[src/rtl/ntt_bank_addr_gen_if.sv]
// rtl/ntt_bank_addr_gen_if.sv - control/beat bundle of the NTT bank address generator
// master = generator side, slave = consumer side.
interface ntt_bank_addr_gen_if #(
  parameter int addr_width = 7
);
  logic                  start;
  logic                  out_ready;
  logic                  out_valid;
  logic [addr_width-1:0] b0, b1, b2, b3, b4, b5, b6, b7;
  logic [2:0]            sel_a_0, sel_a_1, sel_a_2, sel_a_3;
  logic [2:0]            sel_a_4, sel_a_5, sel_a_6, sel_a_7;
  logic [3:0]            stage;
  logic                  last;
  logic                  busy;
  logic                  done;

  modport master (
    input  start, out_ready,
    output out_valid, b0, b1, b2, b3, b4, b5, b6, b7,
    output sel_a_0, sel_a_1, sel_a_2, sel_a_3, sel_a_4, sel_a_5, sel_a_6, sel_a_7,
    output stage, last, busy, done
  );

  modport slave (
    output start, out_ready,
    input  out_valid, b0, b1, b2, b3, b4, b5, b6, b7,
    input  sel_a_0, sel_a_1, sel_a_2, sel_a_3, sel_a_4, sel_a_5, sel_a_6, sel_a_7,
    input  stage, last, busy, done
  );
endinterface

[src/rtl/ntt_bank_addr_gen.sv]
// rtl/ntt_bank_addr_gen.sv - per-beat bank address / lane select generator for an in-place radix-2 NTT
// Counters (c_q, t_q) always describe the beat currently held in the output registers.
module ntt_bank_addr_gen #(
  parameter int addr_width = 7
) (
  input  logic                  clk,
  input  logic                  rst,
  ntt_bank_addr_gen_if.master   bus
);
  localparam int logn = addr_width + 3;
  localparam logic [3:0] t_top = 4'(logn - 1);
  localparam logic [addr_width-1:0] c_max = '1;

  localparam logic [1:0] st_idle = 2'd0;
  localparam logic [1:0] st_run  = 2'd1;
  localparam logic [1:0] st_done = 2'd2;

  typedef logic [logn-1:0] idx_t;

  logic [1:0]            state_q, state_d;
  logic [addr_width-1:0] c_q, c_d;
  logic [3:0]            t_q, t_d;
  logic                  out_valid_q, out_valid_d;
  logic                  last_q, last_d;
  logic [3:0]            stage_q, stage_d;
  logic [addr_width-1:0] addr_q [8];
  logic [addr_width-1:0] addr_d [8];
  logic [2:0]            sel_q [8];
  logic [2:0]            sel_d [8];

  logic                  accept;
  logic                  load;
  logic                  finish;
  idx_t                  low_mask;
  idx_t                  m_ext [4];
  idx_t                  lane_idx [8];
  logic [2:0]            beat_sel [8];

  function automatic logic [2:0] bank_of(input idx_t i);
    return {^i[logn-1:2], i[1:0]};
  endfunction

  always_comb begin
    state_d = state_q;
    c_d     = c_q;
    t_d     = t_q;
    load    = 1'b0;
    finish  = 1'b0;
    accept  = out_valid_q & bus.out_ready;
    case (state_q)
      st_idle: begin
        if (bus.start) begin
          state_d = st_run;
          c_d     = '0;
          t_d     = t_top;
          load    = 1'b1;
        end
      end
      st_run: begin
        if (accept) begin
          if (last_q) begin
            state_d = st_done;
            finish  = 1'b1;
          end else begin
            load = 1'b1;
            if (c_q == c_max) begin
              c_d = '0;
              t_d = t_q - 4'd1;
            end else begin
              c_d = c_q + 1'b1;
            end
          end
        end
      end
      st_done: begin
        state_d = st_idle;
        c_d     = '0;
        t_d     = t_top;
      end
      default: state_d = st_idle;
    endcase
  end

  // Lane pairs for the beat about to be loaded: x has a 0 spliced in at bit t, its partner sets it.
  always_comb begin
    low_mask = (idx_t'(1) << t_d) - idx_t'(1);
    for (int q = 0; q < 4; q++) begin
      m_ext[q]          = idx_t'({c_d, 2'(q)});
      lane_idx[2*q]     = ((m_ext[q] & ~low_mask) << 1) | (m_ext[q] & low_mask);
      lane_idx[2*q + 1] = lane_idx[2*q] | (idx_t'(1) << t_d);
    end
    beat_sel = '{default: 3'd0};
    for (int l = 0; l < 8; l++) begin
      beat_sel[bank_of(lane_idx[l])] = 3'(l);
    end
  end

  always_comb begin
    out_valid_d = out_valid_q;
    last_d      = last_q;
    stage_d     = stage_q;
    addr_d      = addr_q;
    sel_d       = sel_q;
    if (finish) begin
      out_valid_d = 1'b0;
      last_d      = 1'b0;
    end
    if (load) begin
      out_valid_d = 1'b1;
      last_d      = (t_d == 4'd0) && (c_d == c_max);
      stage_d     = t_d;
      for (int l = 0; l < 8; l++) begin
        addr_d[l] = lane_idx[l][logn-1:3];
      end
      sel_d = beat_sel;
    end
  end

  always_ff @(posedge clk) begin
    if (rst) begin
      state_q     <= st_idle;
      c_q         <= '0;
      t_q         <= t_top;
      out_valid_q <= 1'b0;
      last_q      <= 1'b0;
      stage_q     <= '0;
      for (int l = 0; l < 8; l++) begin
        addr_q[l] <= '0;
        sel_q[l]  <= '0;
      end
    end else begin
      state_q     <= state_d;
      c_q         <= c_d;
      t_q         <= t_d;
      out_valid_q <= out_valid_d;
      last_q      <= last_d;
      stage_q     <= stage_d;
      addr_q      <= addr_d;
      sel_q       <= sel_d;
    end
  end

  assign bus.out_valid = out_valid_q;
  assign bus.b0        = addr_q[0];
  assign bus.b1        = addr_q[1];
  assign bus.b2        = addr_q[2];
  assign bus.b3        = addr_q[3];
  assign bus.b4        = addr_q[4];
  assign bus.b5        = addr_q[5];
  assign bus.b6        = addr_q[6];
  assign bus.b7        = addr_q[7];
  assign bus.sel_a_0   = sel_q[0];
  assign bus.sel_a_1   = sel_q[1];
  assign bus.sel_a_2   = sel_q[2];
  assign bus.sel_a_3   = sel_q[3];
  assign bus.sel_a_4   = sel_q[4];
  assign bus.sel_a_5   = sel_q[5];
  assign bus.sel_a_6   = sel_q[6];
  assign bus.sel_a_7   = sel_q[7];
  assign bus.stage     = stage_q;
  assign bus.last      = last_q;
  assign bus.busy      = (state_q != st_idle);
  assign bus.done      = (state_q == st_done);
endmodule

[src/flat_wrapper.sv]
// flat-port wrapper written by rule: the top's interface ports become plain ports
module ntt_bank_addr_gen_flat 
#(
  parameter int addr_width = 7
)
  (clk, rst, bus_start, bus_out_ready, bus_out_valid, bus_b0, bus_b1, bus_b2, bus_b3, bus_b4, bus_b5, bus_b6, bus_b7, bus_sel_a_0, bus_sel_a_1, bus_sel_a_2, bus_sel_a_3, bus_sel_a_4, bus_sel_a_5, bus_sel_a_6, bus_sel_a_7, bus_stage, bus_last, bus_busy, bus_done);
  ntt_bank_addr_gen_if #(.addr_width(addr_width)) bus_i ();
  input  logic clk;
  input  logic rst;
  input wire logic [$bits(bus_i.start)-1:0] bus_start;
  input wire logic [$bits(bus_i.out_ready)-1:0] bus_out_ready;
  output wire logic [$bits(bus_i.out_valid)-1:0] bus_out_valid;
  output wire logic [$bits(bus_i.b0)-1:0] bus_b0;
  output wire logic [$bits(bus_i.b1)-1:0] bus_b1;
  output wire logic [$bits(bus_i.b2)-1:0] bus_b2;
  output wire logic [$bits(bus_i.b3)-1:0] bus_b3;
  output wire logic [$bits(bus_i.b4)-1:0] bus_b4;
  output wire logic [$bits(bus_i.b5)-1:0] bus_b5;
  output wire logic [$bits(bus_i.b6)-1:0] bus_b6;
  output wire logic [$bits(bus_i.b7)-1:0] bus_b7;
  output wire logic [$bits(bus_i.sel_a_0)-1:0] bus_sel_a_0;
  output wire logic [$bits(bus_i.sel_a_1)-1:0] bus_sel_a_1;
  output wire logic [$bits(bus_i.sel_a_2)-1:0] bus_sel_a_2;
  output wire logic [$bits(bus_i.sel_a_3)-1:0] bus_sel_a_3;
  output wire logic [$bits(bus_i.sel_a_4)-1:0] bus_sel_a_4;
  output wire logic [$bits(bus_i.sel_a_5)-1:0] bus_sel_a_5;
  output wire logic [$bits(bus_i.sel_a_6)-1:0] bus_sel_a_6;
  output wire logic [$bits(bus_i.sel_a_7)-1:0] bus_sel_a_7;
  output wire logic [$bits(bus_i.stage)-1:0] bus_stage;
  output wire logic [$bits(bus_i.last)-1:0] bus_last;
  output wire logic [$bits(bus_i.busy)-1:0] bus_busy;
  output wire logic [$bits(bus_i.done)-1:0] bus_done;
  assign bus_i.start = bus_start;
  assign bus_i.out_ready = bus_out_ready;
  assign bus_out_valid = bus_i.out_valid;
  assign bus_b0 = bus_i.b0;
  assign bus_b1 = bus_i.b1;
  assign bus_b2 = bus_i.b2;
  assign bus_b3 = bus_i.b3;
  assign bus_b4 = bus_i.b4;
  assign bus_b5 = bus_i.b5;
  assign bus_b6 = bus_i.b6;
  assign bus_b7 = bus_i.b7;
  assign bus_sel_a_0 = bus_i.sel_a_0;
  assign bus_sel_a_1 = bus_i.sel_a_1;
  assign bus_sel_a_2 = bus_i.sel_a_2;
  assign bus_sel_a_3 = bus_i.sel_a_3;
  assign bus_sel_a_4 = bus_i.sel_a_4;
  assign bus_sel_a_5 = bus_i.sel_a_5;
  assign bus_sel_a_6 = bus_i.sel_a_6;
  assign bus_sel_a_7 = bus_i.sel_a_7;
  assign bus_stage = bus_i.stage;
  assign bus_last = bus_i.last;
  assign bus_busy = bus_i.busy;
  assign bus_done = bus_i.done;
  ntt_bank_addr_gen #(.addr_width(addr_width)) u_core (.clk(clk), .rst(rst), .bus(bus_i));
endmodule
[config.mk]
export PLATFORM = asap7
export DESIGN_NAME = ntt_bank_addr_gen_flat
export DESIGN_NICKNAME = d
export VERILOG_FILES = /design/src/rtl/ntt_bank_addr_gen_if.sv /design/src/rtl/ntt_bank_addr_gen.sv /design/src/flat_wrapper.sv
export SDC_FILE = /design/constraint.sdc
export NUM_CORES = 1
export LEC_CHECK = 0
export ABC_AREA = 0
export BUFFER_PORTS_ARGS = -buffer_cell BUFx2_ASAP7_75t_R
export CORE_UTILIZATION = 54
export CORNER = TC
export CTS_CLUSTER_SIZE = 40
export DETAILED_ROUTE_END_ITERATION = 8
export GPL_ROUTABILITY_DRIVEN = 0
export PLACE_DENSITY = 0.81
export SYNTH_ARGS = -nofsm -noshare
export SYNTH_HDL_FRONTEND = slang
export SYNTH_SLANG_ARGS = --single-unit
[constraint.sdc]
# times in ps, capacitances in fF
create_clock -name clk -period 700 [get_ports clk]
set_input_delay 140 -clock clk [delete_from_list [all_inputs] [get_ports clk]]
set_output_delay 140 -clock clk [all_outputs]
set_load 2 [all_outputs]
==> impl_metrics.csv, run 1 <==
group,metric,value,unit
die,io_pins,92,
die,start_util,0.550,
global_routing,grt_pass1_wl,1.43,mm
die,dieWidth,11.3,µm
timing,worstMarginPinSlew,206,ps
setup_path,path_buf_inv,0,
timing,hold-worst-slack,57.1,ps
timing,max_slew_margin,0.355,
setup_path,path_delay_family,"simple AND/OR/NAND/NOR gates",
final_layout,fillers,457,
synthesis,yosys_warnings,1,
synthesis,netlist-cell-type-count,42,
setup_path,crit_fanout,7,
global_routing,grt_pass1_vias,3103,
timing,period_minus_slack,574,ps
final_layout,final_cell_mix,"BUFx2 (94), INVx1 (54), DFFHQNx1 (50), OR3x1 (22)",
synthesis,async_reset_ff_frac,0,
setup_path,path_cells,"OR4x1, OR5x1, OR4x1, AO22x2, OA31x2, OAI22x1, XNOR2x2, XNOR2x2, XNOR2x1, NAND3x1, AND4x2",
hold_path,min_to,"u_core.bus.b6[4]",
final_layout,regArea,14.6,µm²
detailed_routing,first_pass_iters,4,
synthesis,synth.avg_cell_area,0.119,µm²
detailed_routing,ant_nets,0,
setup_path,slowest_delay,81,ps
clocking,cts.repair.resized,0,
final_layout,layout-drive-gt1-share,0.418,
timing,final-hold-violation-count,0,
timing,drv_slew,0,
clocking,cts_inserted_buffers,5,
detailed_routing,drc,0,
pwr,max-vdd-ir-drop,0.000905,V
global_routing,grt_overflow_total,0,
setup_path,critPathLaunchType,"flip-flop",
die,die_h,11.3,µm
setup_path,rr_worst_depth,11,
setup_path,rr_endpoint,"u_core.bus.sel_a_2[0]",
die,rows,34,
pwr,power_density,3350,mW/mm²
detailed_routing,wirelength,903,µm
hold_path,worst_hold_path_type,"reg2reg",
timing,period_share,0.819,
final_layout,final_common_cell,"BUFx2",
clocking,clock-sinks,50,
hold_path,hp-start,"u_core.bus.b6[4]",
synthesis,synth_seq_cells,50,
final_layout,syn_to_final_growth,8.61,%
clocking,clock_latency,57,ps
detailed_routing,via_per_inst,6.86,
setup_path,cp.required,745,ps
synthesis,netlist_area,46.9,µm²
detailed_routing,post_drt_wl_per_cell,1.82,µm
detailed_routing,via_count,3402,
synthesis,ys.flop_type,"DFFHQNx1",
clocking,htreeDepth,2,
timing,clock_skew,5.08,ps
placement,post-dp-hpwl,707,µm
clocking,path_clk_slew,43,ps
global_routing,grt_util_all_layers,0.0852,
clocking,cts_hold_buf,0,
run_status,run_status,"finished, final reports clean",
synthesis,synthesis.instances,396,
timing,setup_viol,0,
setup_path,endpoint_kind,"flip-flop",
timing,rsz0062_at_grt,"false",
die,core,85.3,µm²
final_layout,diodes,0,
clocking,cts_setup_buffers,0,
setup_path,critical_path_class,"reg2reg",
setup_path,reg2reg_slack,126,ps
setup_path,r2r-start,"u_core.c_q[0]",
setup_path,cp_slowest_cell,"DFFHQNx1",
final_layout,multiInputGateArea,24.8,µm²
timing,fin_setup_tns,0,ps
setup_path,worstPathArrival,618,ps
detailed_routing,first_iter_violations,44,
hold_path,hold_depth,1,
job,drv_cap,0,
clocking,root_buffer,"BUFx2",
global_routing,grt_max_degree,31,
final_layout,nets,431,
clocking,cts_buffer_depth,2,
clocking,cts_tree,"built",
timing,max_clock_freq,1740,MHz
die,die_area,128,µm²
synthesis,yosysSeqAreaShare,0.311,
placement,port_buffers,89,
pwr,p_leak,0.0485,µW
Yosys cell counts (2+ instances only):
master,number,area (µm²)
BUFx2,61,4.45
INVx1,54,2.36
DFFHQNx1,50,14.6
OR3x1,22,1.92
NOR2x1,20,1.75
OA211x2,20,2.33
AND2x2,17,1.49
NAND2x1,17,1.49
AO21x1,16,1.40
OA21x2,16,1.63
AOI21x1,14,1.63
AND3x1,11,0.962
XNOR2x2,9,1.44
OAI21x1,6,0.700
AO32x1,4,0.467
AOI211x1,4,0.700
OA31x2,4,0.875
OR2x2,4,0.350
OR4x1,4,0.408
XNOR2x1,4,0.700
AND4x2,3,0.350
AOI221x1,3,0.612
NAND3x1,3,0.481
OR5x1,3,0.350
AND4x1,2,0.204
AND5x1,2,0.233
AO221x1,2,0.292
AO22x1,2,0.262
AO22x2,2,0.292
BUFx4f,2,0.233
BUFx6f,2,0.292
OAI22x1,2,0.292
OR4x2,2,0.233
where the power goes:
| part | internal, µW | total (µW) | leakage, µW | switching, µW |
|---|---|---|---|---|
| clock network | 11.1 | 38.6 | 0.000631 | 27.4 |
| registers | 89.8 | 92.1 | 0.0112 | 2.31 |
| logic | 17.3 | 39.9 | 0.0367 | 22.6 |
final cells by class:
class / count / share of cell area
clock inverters: 2 / 0.00286
inverters: 54 / 0.0463
well taps: 68 / 0.0389
multi-input cells: 224 / 0.486
clock buffers: 6 / 0.00944
tie cells: 2 / 0.00172
repair buffers: 90 / 0.129
flip-flops and latches: 50 / 0.286
registers in the layout (all words and copies together), names as in the netlist, 2 cells and up:
name / cells
u_core.bus.sel_a_5: 3
u_core.c_q: 7
u_core.bus.b7: 6
u_core.t_q: 4
u_core.bus.sel_a_3: 2
u_core.bus.b6: 6
u_core.bus.sel_a_6: 2
u_core.state_q: 2
u_core.bus.sel_a_1: 3
u_core.bus.sel_a_2: 3
u_core.bus.sel_a_7: 2
u_core.bus.stage: 4
cells by family after synthesis:
logic type      after synthesis  synth area share
xor+xnor                     13            0.0457
compound gates               98             0.256
buf+inv                     121             0.161
other cells                   1          0.000932
flops                        50             0.311
simple gates                113             0.226
worst reg2reg max path, delay by kind of cell (launching register included):
kind / cells / stage delay (ps)
AO/OA/AOI/OAI: 3 / 103
flip-flops: 1 / 81
AND/OR/NAND/NOR: 5 / 272
XOR/XNOR: 3 / 105
per-layer routing:
layer  share of wire  up-vias  track usage  routed length [µm]
M3              0.49      219        0.176                 438
M5             0.051        0       0.0303                  46
M7                 0        -            0                   0
M6                 0        0            0                   0
M2              0.34     1781        0.178                 308
M1                 -     1346            -                   -
M4              0.12       56       0.0299                 109
per-stage QoR:
step | std cells | power, µW | setup WS (ps) | cell area, µm² | util
final | 496 | 171 | 126 | 51.0 | 0.598
after CTS | 496 | 172 | 128 | 51.0 | 0.598
after global placement | 488 | 136 | 74.6 | 50.3 | 0.590
after global routing | 496 | 175 | 114 | 51.0 | 0.598
after detailed placement | 488 | 136 | 68.2 | 50.3 | 0.590
after floorplan | 397 | 129 | 134 | 47.0 | -
worst max path at each step:
| stage | startpoint | end | slack [ps] | depth (start not counted) |
|---|---|---|---|---|
| 3_3_place_gp | bus_out_ready | u_core.bus.sel_a_2[0] | 75 | 12 |
| 3_5_place_dp | bus_out_ready | u_core.bus.sel_a_2[0] | 68 | 12 |
| 5_1_grt | u_core.c_q[0] | u_core.bus.sel_a_2[0] | 114 | 11 |
| 2_1_floorplan | bus_out_ready | u_core.bus.sel_a_2[0] | 134 | 12 |
| 6_report | u_core.c_q[0] | u_core.bus.sel_a_2[0] | 126 | 11 |
| 4_1_cts | u_core.c_q[0] | u_core.bus.sel_a_2[0] | 128 | 11 |
Note: power is estimated with default switching activity, not from simulation.
==> run 2: changes to the inputs <==
CORE_UTILIZATION = 49   (was 54)
PLACE_DENSITY = 0.78   (was 0.81)
clock period = 460 ps   (was 700 ps; I/O delays follow)
==> impl_metrics.csv, run 2 (synthesis gave the netlist of run 1 again) <==
group,metric,value,unit
pwr,p_leak,0.0661,µW
final_layout,finalNonFillerCells,583,
setup_path,crit_fanout,6,
timing,final.setup.worst_slack,-20.7,ps
detailed_routing,drc,0,
final_layout,utilization,0.642,
pwr,max-vdd-ir-drop,0.00164,V
clocking,cts_inserted_buffers,5,
final_layout,design_area,59.0,µm²
timing,max_slew_margin,0.385,
timing,period_minus_slack,481,ps
placement,post-dp-hpwl,799,µm
placement,place_inst,561,
die,die_h,11.8,µm
clocking,htreeDepth,2,
hold_path,worst_hold_path_type,"reg2reg",
detailed_routing,first_pass_iters,4,
setup_path,cp.required,504,ps
setup_path,critPathLaunchType,"flip-flop",
timing,period_share,1.04,
final_layout,nets,517,
detailed_routing,wirelength,1.01,mm
die,start_util,0.511,
pwr,power_density,4450,mW/mm²
clocking,clock_latency,58,ps
final_layout,multiInputGateArea,24.9,µm²
timing,setup_viol,16,
timing,worstMarginPinSlew,197,ps
timing,final-hold-violation-count,0,
run_status,violations,"negative setup slack",
setup_path,endpoint_kind,"flip-flop",
placement,placedInstanceArea,57.0,µm²
detailed_routing,via_count,3763,
global_routing,grt_pass1_wl,1.59,mm
die,dieWidth,11.8,µm
setup_path,worstPathArrival,525,ps
global_routing,grt_pass1_vias,3538,
clocking,root_buffer,"BUFx2",
final_layout,layout-drive-gt1-share,0.520,
final_layout,final_cell_mix,"BUFx2 (94), BUFx3 (82), INVx1 (54), DFFHQNx1 (50), OR3x1 (22)",
detailed_routing,first_iter_violations,88,
global_routing,grt_util_all_layers,0.0860,
final_layout,syn_to_final_growth,25.6,%
final_layout,final_common_cell,"BUFx2",
die,rows,35,
final_layout,diodes,0,
placement,port_buffers,89,
final_layout,regArea,14.6,µm²
detailed_routing,ant_nets,0,
clocking,cts_buffer_depth,2,
clocking,clock-sinks,50,
detailed_routing,via_per_inst,6.45,
timing,max_clock_freq,2080,MHz
global_routing,grt_overflow_total,0,
detailed_routing,post_drt_wl_per_cell,1.73,µm
timing,drv_slew,0,
run_status,run_status,"finished, violations left",
setup_path,critical_path_class,"reg2reg",
final_layout,fillers,463,
die,io_pins,92,
job,drv_cap,0,
timing,clock_skew,6.79,ps
clocking,path_clk_slew,47,ps
die,die_area,139,µm²
timing,rsz0062_at_grt,"true",
final_layout,largest_reg_flops,7,
final_layout,largest_register,"u_core.c_q",
global_routing,grt_max_degree,31,
die,core,91.9,µm²
clocking,cts_tree,"built",
==> run 2: layout make-up <==
| type | count | share of cell area |
|---|---|---|
| clock buffer | 6 | 0.00816 |
| clock inverter | 1 | 0.00124 |
| inverter | 54 | 0.0401 |
| multi-input combinational | 224 | 0.423 |
| sequential | 50 | 0.247 |
| tap | 70 | 0.0346 |
| tie | 2 | 0.00148 |
| timing repair buffer | 176 | 0.244 |
==> run 2: timing repair <==
item / 4_1_cts / 5_1_grt
hold buffers: 0 / 0
setup buffers: 9 / 6
setup endpoints to repair: 16 / 16
gates resized for setup: 2 / 1
pin swaps: 15 / 16
==> run 2: final timing paths <==
check / from / depth (start not counted) / slack, ps / end
min: u_core.bus.b6[4] / 1 / 57 / u_core.bus.b6[4]
min reg2reg: u_core.bus.b6[4] / 1 / 57 / u_core.bus.b6[4]
max reg2reg: u_core.c_q[3] / 11 / -21 / u_core.bus.sel_a_6[0]
max: u_core.c_q[3] / 11 / -21 / u_core.bus.sel_a_6[0]
==> run 2: critical path, stage by stage (launching register included) <==
cell,delay (ps)
DFFHQNx1,61
OR4x1,44
OR5x1,51
OR4x1,46
AO22x2,33
OA31x2,38
OAI22x1,20
XNOR2x2,39
XNOR2x2,32
XNOR2x1,33
OA21x2,40
AO32x1,27
==> run 2: power by group <==
part	total (µW)	switching (µW)	internal, µW
clock network	57.0	41.0	16.1
registers	140	3.10	137
logic	65.8	35.5	30.3
total	263	79.5	183
==> run 2: through the flow <==
stage	TNS [ps]	power (µW)	hold WS (ps)	worst slack [ps]
floorplan	-794	196	56.4	-61.8
global placement	-766	211	58.9	-55.5
detailed placement	-893	212	58.3	-63.8
CTS	-186	263	57.9	-18.1
global route	-401	269	56.9	-30.1
finish	-245	263	57.1	-20.7
==> run 2: metal layers <==
| layer | GRT usage | wire length (µm) | up-vias |
|---|---|---|---|
| M6 | 0 | 0 | 0 |
| M2 | 0.183 | 341 | 1944 |
| M3 | 0.185 | 510 | 247 |
| M1 | - | - | 1519 |
| M7 | 0 | 0 | - |
| M4 | 0.0256 | 115 | 53 |
| M5 | 0.0229 | 42 | 0 |
==> run 3: changes to the inputs <==
SETUP_SLACK_MARGIN = 50.0   (was not set)
SKIP_CTS_REPAIR_TIMING = 1   (was not set)
==> impl_metrics.csv, run 3 (synthesis gave the netlist of run 1 again) <==
group,metric,value,unit
detailed_routing,first_iter_violations,79,
die,dieWidth,11.8,µm
detailed_routing,wirelength,987,µm
hold_path,worst_hold_path_type,"reg2reg",
setup_path,cp.required,503,ps
pwr,p_int,183,µW
final_layout,final_cell_mix,"BUFx2 (94), BUFx3 (73), INVx1 (54), DFFHQNx1 (50), OR3x1 (21)",
detailed_routing,via_count,3743,
detailed_routing,post_drt_wl_per_cell,1.72,µm
final_layout,design_area,58.2,µm²
final_layout,regArea,14.6,µm²
timing,rsz0062_at_grt,"true",
clocking,path_clk_slew,47,ps
timing,final.setup.worst_slack,-22.0,ps
detailed_routing,first_pass_iters,2,
clocking,clock_latency,58,ps
final_layout,multiInputGateArea,25.0,µm²
pwr,p_comb_frac,0.251,
final_layout,fillers,461,
final_layout,largest_reg_flops,7,
clocking,cts_inserted_buffers,5,
global_routing,grt_util_all_layers,0.0844,
pwr,p_clk_frac,0.215,
setup_path,crit_fanout,6,
run_status,run_status,"finished, violations left",
clocking,cts_tree,"built",
final_layout,largest_register,"u_core.c_q",
pwr,power.total,262,µW
clocking,clock-sinks,50,
pwr,p_leak,0.0644,µW
timing,max_clock_freq,2070,MHz
global_routing,grt_pass1_wl,1.56,mm
clocking,cts_buffer_depth,2,
timing,max_slew_margin,0.401,
detailed_routing,ant_nets,0,
job,drv_cap,0,
placement,placedInstanceArea,57.0,µm²
die,core,91.9,µm²
setup_path,path_delay_family,"simple AND/OR/NAND/NOR gates",
timing,clock_skew,7.41,ps
placement,post-dp-hpwl,799,µm
final_layout,syn_to_final_growth,24.0,%
global_routing,grt_pass1_vias,3482,
timing,final-hold-violation-count,0,
setup_path,critical_path_class,"reg2reg",
pwr,switchingPower,78.8,µW
die,start_util,0.511,
pwr,swShare,0.301,
detailed_routing,drc,0,
setup_path,endpoint_kind,"flip-flop",
timing,drv_slew,0,
setup_path,cp_slowest_cell,"DFFHQNx1",
global_routing,grt_max_degree,31,
pwr,max-vdd-ir-drop,0.00164,V
clocking,root_buffer,"BUFx2",
final_layout,nets,508,
setup_path,worstPathArrival,525,ps
die,io_pins,92,
die,die_h,11.8,µm
timing,fin_setup_tns,-227,ps
run_status,violations,"negative setup slack",
setup_path,path_cells,"OR4x1, OR5x1, OR4x1, AO22x2, OA31x2, OAI22x1, XNOR2x2, XNOR2x2, XNOR2x1, NAND3x1, AND4x2",
die,die_area,139,µm²
final_layout,layout-drive-gt1-share,0.516,
global_routing,grt_overflow_total,0,
pwr,p_seq_frac,0.534,
timing,period_minus_slack,482,ps
clocking,htreeDepth,2,
final_layout,diodes,0,
pwr,power_density,4500,mW/mm²
setup_path,slowest_delay,63,ps
detailed_routing,via_per_inst,6.52,
timing,setup_viol,16,
placement,port_buffers,89,
setup_path,critPathLaunchType,"flip-flop",
die,rows,35,
setup_path,path_buf_inv,0,
timing,period_share,1.05,
final_layout,final_common_cell,"BUFx2",
timing,worstMarginPinSlew,192,ps
run 3: metal layers:
metal  wire [µm]  part of all wire  track usage  up-vias
M2           354              0.36        0.180     1957
M4           106              0.11       0.0256       53
M3           484              0.49        0.180      231
M1             -                 -            -     1502
M5            42             0.043       0.0238        0
M6             0                 0            0        0
M7             0                 0            0        -
run 3: worst paths after layout:
| check | from | endpoint | slack [ps] | depth (start not counted) |
|---|---|---|---|---|
| worst max-delay path | u_core.c_q[3] | u_core.bus.sel_a_2[0] | -22 | 11 |
| worst min-delay path | u_core.bus.b6[4] | u_core.bus.b6[4] | 57 | 1 |
| worst max register to register | u_core.c_q[3] | u_core.bus.sel_a_2[0] | -22 | 11 |
| worst min register to register | u_core.bus.b6[4] | u_core.bus.b6[4] | 57 | 1 |
run 3: metrics by stage:
step                      utilization  cells  hold slack (ps)  setup WS, ps
after CTS                       0.627    568             57.9         -24.3
after detailed placement        0.621    561             58.3         -63.8
final                           0.634    574             56.9         -22.0
after floorplan                     -    397             56.4         -61.8
after global routing            0.634    574             57.2         -29.1
after global placement          0.621    561             58.9         -55.5
run 3: layout make-up:
class,instances,area share
multi-input combinational,224,0.429
sequential,50,0.251
timing repair buffer,167,0.234
inverter,54,0.0406
tap,70,0.0351
clock buffer,6,0.00827
tie,2,0.00150
clock inverter,1,0.00125
run 3: power groups by stage:
stage / clock (µW) / sequential, µW / combinational (µW)
after floorplan: 0 / 145 / 51.1
after global placement: 0 / 146 / 65.4
after detailed placement: 0 / 146 / 66.0
after CTS: 56.7 / 140 / 66.1
after global routing: 60.1 / 140 / 68.8
final: 56.3 / 140 / 65.6
